`src/rtl/nibble_splitter.sv`:
```
// rtl/nibble_splitter.sv - splits one wide word into N narrow slices over valid/ready
module nibble_splitter #(
   parameter int IN_W      = 8,
   parameter int OUT_W     = 4,
   parameter bit MSB_FIRST = 1'b1
) (
   input  logic             clk_i,
   input  logic             rst_i,
   input  logic [IN_W-1:0]  data_i,
   input  logic             valid_i,
   output logic             ready_o,
   output logic [OUT_W-1:0] data_o,
   output logic             valid_o,
   input  logic             ready_i,
   output logic             first_o,
   output logic             last_o
);

   // Number of slices per word and the width of the slice counter.
   localparam int N     = IN_W / OUT_W;
   localparam int IDX_W = (N > 1) ? $clog2(N) : 1;
   localparam logic [IDX_W-1:0] LAST_IDX = IDX_W'(N - 1);

   typedef enum logic {
      S_IDLE = 1'b0,
      S_SEND = 1'b1
   } state_t;

   state_t           r_state;
   state_t           w_next_state;
   logic [IN_W-1:0]  r_wreg;
   logic [IDX_W-1:0] r_idx;
   logic [OUT_W-1:0] w_slices [N];
   logic [OUT_W-1:0] w_cur_slice;
   logic             w_is_last;
   logic             w_in_hs;
   logic             w_out_hs;

   // Slice k of the held word, ordered so that k=0 is always emitted first.
   genvar g;
   generate
      for (g = 0; g < N; g++) begin : g_slice
         if (MSB_FIRST) begin : g_msb
            assign w_slices[g] = r_wreg[IN_W-1-g*OUT_W -: OUT_W];
         end else begin : g_lsb
            assign w_slices[g] = r_wreg[g*OUT_W +: OUT_W];
         end
      end
   endgenerate

   assign w_cur_slice = w_slices[r_idx];
   assign w_is_last   = (r_idx == LAST_IDX);
   assign w_in_hs     = valid_i & ready_o;
   assign w_out_hs    = valid_o & ready_i;

   // State register; reset drops any word in flight.
   always_ff @(posedge clk_i or posedge rst_i) begin
      if (rst_i) begin
         r_state <= S_IDLE;
      end else begin
         r_state <= w_next_state;
      end
   end

   // Next-state: leave SEND only when the last slice goes out with no follow-on word.
   always_comb begin
      w_next_state = r_state;
      case (r_state)
         S_IDLE: begin
            if (valid_i) begin
               w_next_state = S_SEND;
            end
         end
         S_SEND: begin
            if (w_out_hs && w_is_last && !valid_i) begin
               w_next_state = S_IDLE;
            end
         end
         default: w_next_state = S_IDLE;
      endcase
   end

   // Word register and slice index; a new word can be loaded back-to-back on the last slice.
   always_ff @(posedge clk_i or posedge rst_i) begin
      if (rst_i) begin
         r_wreg <= '0;
         r_idx  <= '0;
      end else if (w_in_hs) begin
         r_wreg <= data_i;
         r_idx  <= '0;
      end else if (w_out_hs && !w_is_last) begin
         r_idx  <= r_idx + IDX_W'(1);
      end
   end

   // Outputs decoded from state; ready_o passes ready_i through only on the last slice.
   always_comb begin
      valid_o = 1'b0;
      data_o  = '0;
      first_o = 1'b0;
      last_o  = 1'b0;
      ready_o = 1'b0;
      case (r_state)
         S_IDLE: begin
            ready_o = 1'b1;
         end
         S_SEND: begin
            valid_o = 1'b1;
            data_o  = w_cur_slice;
            first_o = (r_idx == '0);
            last_o  = w_is_last;
            ready_o = w_is_last & ready_i;
         end
         default: begin
            ready_o = 1'b0;
         end
      endcase
   end

endmodule
```
`config.mk`:
```
export PLATFORM = asap7
export DESIGN_NAME = nibble_splitter
export DESIGN_NICKNAME = d
export VERILOG_FILES = /design/src/rtl/nibble_splitter.sv
export SDC_FILE = /design/constraint.sdc
export NUM_CORES = 1
export LEC_CHECK = 0
export ABC_CLOCK_PERIOD_IN_PS = 290
export BUFFER_PORTS_ARGS = -buffer_cell BUFx2_ASAP7_75t_R
export CELL_PAD_IN_SITES_DETAIL_PLACEMENT = 2
export CELL_PAD_IN_SITES_GLOBAL_PLACEMENT = 2
export CORE_UTILIZATION = 36
export CORNER = TC
export DETAILED_ROUTE_END_ITERATION = 16
export GPL_TIMING_DRIVEN = 0
export PLACE_DENSITY = 0.93
export SLEW_MARGIN = 10
export SYNTH_ARGS = -nofsm -noshare
export SYNTH_HDL_FRONTEND = slang
export SYNTH_SLANG_ARGS = --single-unit
```
`constraint.sdc`:
```
# times in ps, capacitances in fF
create_clock -name clk_i -period 290 [get_ports clk_i]
set_input_delay 0 -clock clk_i [delete_from_list [all_inputs] [get_ports clk_i]]
set_output_delay 0 -clock clk_i [all_outputs]
set_load 1 [all_outputs]
```
* Yosys cells after proc, flatten, opt, wreduce, memory -nomap -nowiden
Index checks and enable logic that the tools add are counted.
** Storage, ports and cells
- Flip-flop bits (word level) :: 10
- Bits in latches :: 0
- Memory bits (writable) :: 0
- Memory bits (read-only) :: 0
- Input port bits :: 12
- Output and inout port bits :: 8
- Word-level logic and storage cells :: 30
- Memories :: 0
** Operators by class
- Add/subtract/negate cells :: 1
- Multiply operators :: 0
- Divide/modulo/power cells :: 0
- $lt $le $gt $ge :: 1
- Equal/unequal tests :: 0
- Shift operators :: 0
- Muxes and demuxes :: 13
- Bitwise gates (word level) :: 6
- Reduce and logical (&&, ||, !) cells :: 6
** Operators with widths (number)
- $mux 4 :: 4
- $mux 1 :: 7
- $pmux 1 s2 :: 2
- $and 1x1->1 :: 3
- $logic_and 1x1->1 :: 3
- $ge 2x2->1 const B :: 1
- $logic_not 1->1 :: 2
- $not 1->1 :: 2
- $not 1->2 :: 1
- $reduce_bool 2->1 :: 1
- $add 1x1->1 const B :: 1

* Logic depth before layout (Yosys ltp)
Gate-level depths: netlist of the first run.
- Depth after elaboration :: 6
- Depth in mapped cells :: 4
- Depth with buffers taken out :: 3

* Worst setup path after synthesis of the first run
OpenSTA, ideal clock, no wires.
- Kind :: register to register
- Start point :: register r_state
- End point :: register r_wreg[2]
- Setup time :: 27.0 ps
- Arrival :: 154.5 ps
- Data required time :: 263.0 ps
- Slack :: 108.4 ps
- Stages on the path, launching flop included :: 5
- Clock period less this slack :: 181.6 ps
- Path through :: DFFASRHQNx1 INVx3 BUFx12f OA211x2 AOI211x1
** On the way
- Cells in the longest elaborated chain, start to end :: 3
** Ends and longest elaborated chain
- from (decl) :: line 29 : state_t r_state;
- from (signal assigned) :: line 61 : r_state <= w_next_state;
- $not 1->1 :: line 103 : case (r_state)
- $pmux 1 s2 * :: line 103
- $and 1x1->1 * :: line 53 : assign w_in_hs = valid_i & ready_o;
- to (signal assigned) :: line 89 : r_wreg <= data_i;
- to (decl) :: line 31 : logic [IN_W-1:0] r_wreg;
Every way passes the cells marked *; elsewhere a longest branch is shown, timed or not.
A chain may end at the register's enable or synchronous reset.

* Worst setup path in the final report of the first run
- Start point :: register r_idx
- End point :: output port data_o[1]
** On the way
- Cells in the longest elaborated chain, start to end :: 5
** Ends and longest elaborated chain
- from (decl) :: line 32 : logic [IDX_W-1:0] r_idx;
- from (signal assigned) :: line 92 : r_idx <= r_idx + IDX_W'(1);
- $not 1->2 (implied by the code) :: line 51 : assign w_cur_slice = w_slices[r_idx];
- $mux 4 (implied by the code) (3 in series) :: line 51
- $mux 4 :: line 103
- to (decl) :: line 12 : output logic [OUT_W-1:0] data_o,
No other way between the ends. The select of a mux whose other input is x is not followed.

==> out/qor.yml, run 1 <==
clock_tree:
  cts_buffers: 3
  cts_root_buf: "BUFx2"
  cts_tree: "built"
  cts_sinks: 10
  htree_levels: 1
  clockBufferDepth: 2
  clkSlewWorstSetupHoldPaths_ps: 19
  post_cts_resized: 0
  clk_latency_ps: 39
placed_design:
  dp_slack_ps: 96.5
  place_area_sq_um: 13.0
  io_buffers: 19
  gp_congestion: 0.457
  dp_hpwl_um: 172
power_and_ir_drop:
  ir_drop_mv: 5.98
  pwr-share-comb_pct: 57.1
  power_frac_seq_pct: 33.5
  net-switching-power_uw: 95.6
  power_density_nw_per_um2: 18600
  swShare_pct: 37.0
  p_int_uw: 163
  pwr-share-clk_pct: 9.4
  p_leak_nw: 8.64
min_path:
  worstHoldPathType: "in2reg"
detailed_routing:
  drt_iter0_drc: 4
  viasPerCell: 5.38
  drt-wirelength-per-cell_um: 1.65
  wl_um: 247
  via_count: 807
  drcViolationCount: 0
  antenna_left: 0
  drt_pass1_iterations: 4
yosys:
  yosys-top-cells-count: "12 x OA211x2, 10 x DFFASRHQNx1, 9 x AND2x2, 9 x NOR2x1, 8 x AOI211x1"
  syn_area_sq_um: 10.1
  synth_top_area_cell: "DFFASRHQNx1"
  syn_avg_cell_area_sq_um: 0.142
  seq_area_frac_synth_pct: 37.6
  synth_most_common_cell: "OA211x2"
  ys_async_sr_fraction_pct: 100
  synth_seq_cells: 10
  synthCells: 71
  synth_ff_type: "DFFASRHQNx1"
  synth_cell_types: 15
  synthTopCellsByArea: "DFFASRHQNx1 38%, AOI211x1 14%, OA211x2 14%, AND2x2 7.8%, NOR2x1 7.8%"
  synth_top_area_share_pct: 37.6
  yosys_warnings: 1
critical_path:
  critical_path_class: "reg2out"
  crit_family: "buffers and inverters"
  cp-end-kind: "output port"
  crit_path_max_fanout: 10
  cp.required_ps: 290
  cpPeakStageDelay_ps: 61
  worstPathArrival_ps: 236
  path_buf_inv: 3
  path_cells: "BUFx3 -> BUFx3 -> NAND2x1 -> OA211x2 -> BUFx2"
  worstSetupStartpointType: "register"
  cp_slowest_cell: "DFFASRHQNx1"
  cp_common_cell: "BUFx3"
cells_and_area:
  final_core_util_pct: 51.8
  nets: 126
  syn_to_final_growth_pct: 38.1
  n_antenna_cell: 0
  design_area_sq_um: 13.9
  final_layout_size_suffix_gt1_share_pct: 54.5
sta:
  fin_crit_sh_pct: 81.3
  setup_ws_ps: 54.1
  fin_crit_ps: 236
  fin_setup_tns_ps: 0
  rsz0062_at_grt: "no"
  whs_ps: 3.82
  max_freq_ghz: 4.24
  drv_slew: 0
  worstMarginPinSlew_ps: 92.5
  timing.final.hold_violations: 0
  finalSetupViolCount: 0
  relSlewSlack_pct: 71.1
  skew_ps: 2.22
grt:
  overflow: 0
  grt_pass1_vias: 889
  grt_pass1_wl_um: 410
  grt_start_max_net_pins: 11
  grt.total_usage_pct: 6.36
floorplanning:
  placeableCoreArea_sq_um: 26.9
  die_area_sq_um: 53.1
  num_rows: 19
  fp.dieH_um: 7.29
  die_x_um: 7.29
  io_pins: 20
  initial_core_util_pct: 37.5
outcome:
  outcome: "finished, final reports clean"
run:
  cap_violations: 0
layout by cell type (no fill, tap or decap), drive strengths merged:
| master | n |
|---|---|
| TIEHI | 10 |
| BUF | 37 |
| NOR2 | 9 |
| AOI211 | 8 |
| NAND2 | 5 |
| AO21 | 1 |
| INV | 9 |
| XNOR2 | 1 |
| OA211 | 12 |
| DFFASRHQN | 10 |
| AO22 | 1 |
| AND2 | 9 |
through the flow:
stage / cells / power, mW
3_5_place_dp: 137 / 0.233
2_1_floorplan: 80 / 0.197
4_1_cts: 150 / 0.259
6_report: 150 / 0.259
3_3_place_gp: 137 / 0.229
5_1_grt: 150 / 0.270
tightest hold or removal path: cells and delay by family:
kind / cells / cell delay (ps)
buffers and inverters: 2 / 32
AOI/OAI and AO/OA: 1 / 15
and+or+nand+nor: 1 / 10
state kept, by name, indices dropped and copies added, names as in the netlist:
| register | cells |
|---|---|
| r_idx | 1 |
| r_state | 1 |
| r_wreg | 8 |
layout make-up:
type | count | area (sq um)
Buffer | 5 | 0.612
Clock buffer | 3 | 0.219
Fill cell | 190 | 13.0
Inverter | 9 | 0.437
Multi-Input combinational cell | 46 | 5.19
Sequential cell | 10 | 3.79
Tap cell | 38 | 1.11
Tie cell | 10 | 0.437
Timing Repair Buffer | 29 | 2.11
final timing paths:
path                       startpoint         to  slack [ps]  depth (start not counted)
min reg2reg                 r_wreg[1]  r_wreg[1]          75                          2
max reg2reg                   r_state  r_wreg[2]         101                          4
max                             r_idx  data_o[1]          54                          5
min in group asynchronous       rst_i    r_state          14                          4
max in group asynchronous       rst_i  r_wreg[4]         255                          4
min                         data_i[1]  r_wreg[1]           4                          4
logic make-up after synthesis:
family	share of synthesized area (%)
flops	37.6
simple gates	20.0
buf+inv	10.4
compound gates	30.0
other cells	0.434
xor+xnor	1.59
what timing repair did:
action,4_1_cts,5_1_grt
setup endpoints to repair,0,0
hold endpoints to repair,18,0
setup buffers,0,0
hold buffers,10,0
power groups by stage:
stage	registers, mW	logic [mW]	clock network [mW]
final	0.0866	0.148	0.0242
after CTS	0.0867	0.148	0.0247
after detailed placement	0.0879	0.145	0
after global routing	0.0886	0.155	0.0263
after global placement	0.0873	0.142	0
after floorplan	0.0849	0.112	0
per-layer routing:
layer	vias to the layer above	wire length (um)	GRT usage [%]
M1	313	-	-
M2	440	94	13.2
M3	40	125	13.3
M4	14	15	1.38
M5	0	12	3.07
M6	0	0	0
M7	-	0	0
(Power assumes the default switching activity.)
==> run 2: changes to the inputs <==
--- a/config.mk
+++ b/config.mk
@@ -5,15 +5,15 @@
 export SDC_FILE = /design/constraint.sdc
 export NUM_CORES = 1
 export LEC_CHECK = 0
-export ABC_CLOCK_PERIOD_IN_PS = 290
+export ABC_CLOCK_PERIOD_IN_PS = 215
 export BUFFER_PORTS_ARGS = -buffer_cell BUFx2_ASAP7_75t_R
 export CELL_PAD_IN_SITES_DETAIL_PLACEMENT = 2
 export CELL_PAD_IN_SITES_GLOBAL_PLACEMENT = 2
-export CORE_UTILIZATION = 36
+export CORE_UTILIZATION = 30
 export CORNER = TC
 export DETAILED_ROUTE_END_ITERATION = 16
 export GPL_TIMING_DRIVEN = 0
-export PLACE_DENSITY = 0.93
+export PLACE_DENSITY = 0.85
 export SLEW_MARGIN = 10
 export SYNTH_ARGS = -nofsm -noshare
 export SYNTH_HDL_FRONTEND = slang
==> constraint.sdc (replaced) <==
# times in ps, capacitances in fF
create_clock -name clk_i -period 215 [get_ports clk_i]
set_input_delay 0 -clock clk_i [delete_from_list [all_inputs] [get_ports clk_i]]
set_output_delay 0 -clock clk_i [all_outputs]
set_load 1 [all_outputs]
==> out/qor.yml, run 2 (synthesis gave the netlist of run 1 again) <==
detailed_routing:
  via_count: 774  # was 807
  wl_um: 221  # was 247 um
  wl_m2_um: 79  # was 94 um
  drt-wirelength-per-cell_um: 1.44  # was 1.65 um
  drt_iter0_drc: 28  # was 4
  drcViolationCount: 0  # unchanged
  viasPerCell: 5.06  # was 5.38
  wl_m3_um: 113  # was 125 um
  antenna_left: 0  # unchanged
  drt_pass1_iterations: 2  # was 4
  wl_m4_um: 15  # unchanged
  maxUsedRoutingLayer: "M5"  # unchanged
critical_path:
  worstSetupStartpointType: "register"  # unchanged
  crit_family: "flip-flops"  # was buffers and inverters
  cp.required_ps: 215  # was 290 ps
  r2r_start: "r_state"  # unchanged
  cp_slowest_cell: "DFFASRHQNx1"  # unchanged
  rr_endpoint: "r_wreg[4]"  # was r_wreg[2]
  path_buf_inv: 2  # was 3
  critical_path_class: "reg2out"  # unchanged
  cpPeakStageDelay_ps: 64  # was 61 ps
  r2r_setup_slack_ps: 38  # was 101 ps
  cp-end-kind: "output port"  # unchanged
  worstPathArrival_ps: 203  # was 236 ps
  path_cells: "BUFx6f -> NAND2x1 -> OA211x2 -> BUFx2"  # was BUFx3 -> BUFx3 -> NAND2x1 -> OA211x2 -> BUFx2
  crit_path_max_fanout: 19  # was 10
  reg2regPathDepth: 3  # was 4
clock_tree:
  cts_buffers: 3  # unchanged
  cts_sinks: 10  # unchanged
  clockBufferDepth: 2  # unchanged
  clk_latency_ps: 39  # about the same
  htree_levels: 1  # unchanged
  clkSlewWorstSetupHoldPaths_ps: 19  # about the same
  cts_root_buf: "BUFx2"  # unchanged
  cts_tree: "built"  # unchanged
cells_and_area:
  regMostFlops: "r_wreg"  # unchanged
  nets: 125  # was 126
  syn_to_final_growth_pct: 37.2  # was 38.1%
  final_layout_size_suffix_gt1_share_pct: 54.1  # was 54.5%
  largest_register_ffs: 8  # unchanged
  final_cell_mix: "32 x BUFx2, 12 x OA211x2, 10 x DFFASRHQNx1, 10 x TIEHIx1"  # unchanged
  top_regs: "r_wreg (8), r_idx (1), r_state (1)"  # unchanged
  final_common_cell: "BUFx2"  # unchanged
  n_antenna_cell: 0  # unchanged
floorplanning:
  num_rows: 21  # was 19
  initial_core_util_pct: 31.0  # was 37.5%
  fp.dieH_um: 7.80  # was 7.29 um
  placeableCoreArea_sq_um: 32.5  # was 26.9 sq um
  die_area_sq_um: 60.8  # was 53.1 sq um
  die_x_um: 7.80  # was 7.29 um
  io_pins: 20  # unchanged
sta:
  finalSetupViolCount: 0  # unchanged
  drv_slew: 0  # unchanged
  skew_ps: 2.12  # was 2.22 ps
  setup_ws_ps: 12.2  # was 54.1 ps
  fin_crit_ps: 203
  rsz0062_at_grt: "no"  # unchanged
  max_freq_ghz: 4.93
  relSlewSlack_pct: 72.6  # was 71.1%
  fin_crit_sh_pct: 94.3
  worstMarginPinSlew_ps: 87.8  # was 92.5 ps
  timing.final.hold_violations: 0  # unchanged
  fin_setup_tns_ps: 0  # unchanged
min_path:
  whs_path_depth: 4  # unchanged
  min-delay-start: "data_i[2]"  # was data_i[1]
  worstHoldPathType: "in2reg"  # unchanged
  min_to: "r_wreg[2]"  # was r_wreg[1]
power_and_ir_drop:
  ir_drop_mv: 9.57  # was 5.98 mV
  p_leak_nw: 8.22  # was 8.64 nW
  power_density_nw_per_um2: 24600  # was 18600 nW/um^2
grt:
  grt.total_usage_pct: 5.16  # was 6.36%
  grt_pass1_vias: 838  # was 889
  grt_start_max_net_pins: 20  # was 11
  overflow: 0  # unchanged
  grt_pass1_wl_um: 379  # was 410 um
placed_design:
  io_buffers: 19  # unchanged
  dp_slack_ps: 23.5  # was 96.5 ps
  gp_congestion: 0.463  # was 0.457
  dp_hpwl_um: 167  # was 172 um
run:
  cap_violations: 0  # unchanged
outcome:
  outcome: "finished, final reports clean"  # unchanged
[run 2: cell types whose count changed in the layout (fill, tap and decap cells not counted)]
cell	previous run	this run
BUFx12f	1	0
BUFx3	4	3
BUFx6f	0	1
[run 2: routing by layer]
| metal | vias up | GRT usage (%) |
|---|---|---|
| M2 | 418 | 10.2 |
| M6 | 0 | 0 |
| M5 | 0 | 2.40 |
| M4 | 16 | 1.96 |
| M3 | 29 | 10.7 |
| M1 | 311 | - |
| M7 | - | 0 |
[run 2: what timing repair did]
| action | in CTS | in global routing |
|---|---|---|
| setup endpoints to repair | 4 | 4 |
| hold buffers | 10 | 0 |
| hold endpoints to repair | 18 | 0 |
| setup buffers | 1 | 0 |
| resized for setup | 0 | 3 |
[run 2: worst max path at each step]
stage / startpoint / cells after the start / end / slack, ps
5_1_grt: r_state / 3 / data_o[3] / 0.3
4_1_cts: r_state / 4 / data_o[1] / 2
3_5_place_dp: r_state / 4 / r_wreg[7] / 24
2_1_floorplan: r_state / 4 / r_wreg[2] / 33
3_3_place_gp: r_state / 4 / r_wreg[7] / 26
6_report: r_idx / 4 / data_o[1] / 12
[run 2: stage by stage]
step / std cells / area [sq um] / hold slack [ps] / utilization, % / power [mW]
2_1_floorplan: 80 / 10.5 / -0.407 / - / 0.265
3_3_place_gp: 141 / 13.1 / 23.4 / 40.3 / 0.310
5_1_grt: 153 / 13.8 / 2.65 / 42.6 / 0.357
4_1_cts: 154 / 14.0 / 3.57 / 43.2 / 0.346
6_report: 153 / 13.8 / 4.29 / 42.6 / 0.340
3_5_place_dp: 141 / 13.1 / 23.6 / 40.3 / 0.314
[run 2: worst register-to-register path, stage delays in order (launching register included)]
cell and delay [ps]:
DFFASRHQNx1 72, INVx3 24, OA211x2 48, AOI211x1 15
[run 2: cell type report]
class                      count  area [sq um]
buffer                         3         0.321
clock buffer                   3         0.219
fill                         230          18.6
inverter                       9         0.437
multi-input combinational     46          5.19
sequential                    10          3.79
tap                           42          1.22
tie                           10         0.437
timing repair buffer          30          2.20
[run 2: power by group]
group          internal, mW  leakage, nW  total [mW]  switching, mW
combinational         0.107         6.22       0.190         0.0835
sequential           0.0947         1.80       0.117         0.0225
clock                0.0144        0.205      0.0325         0.0181
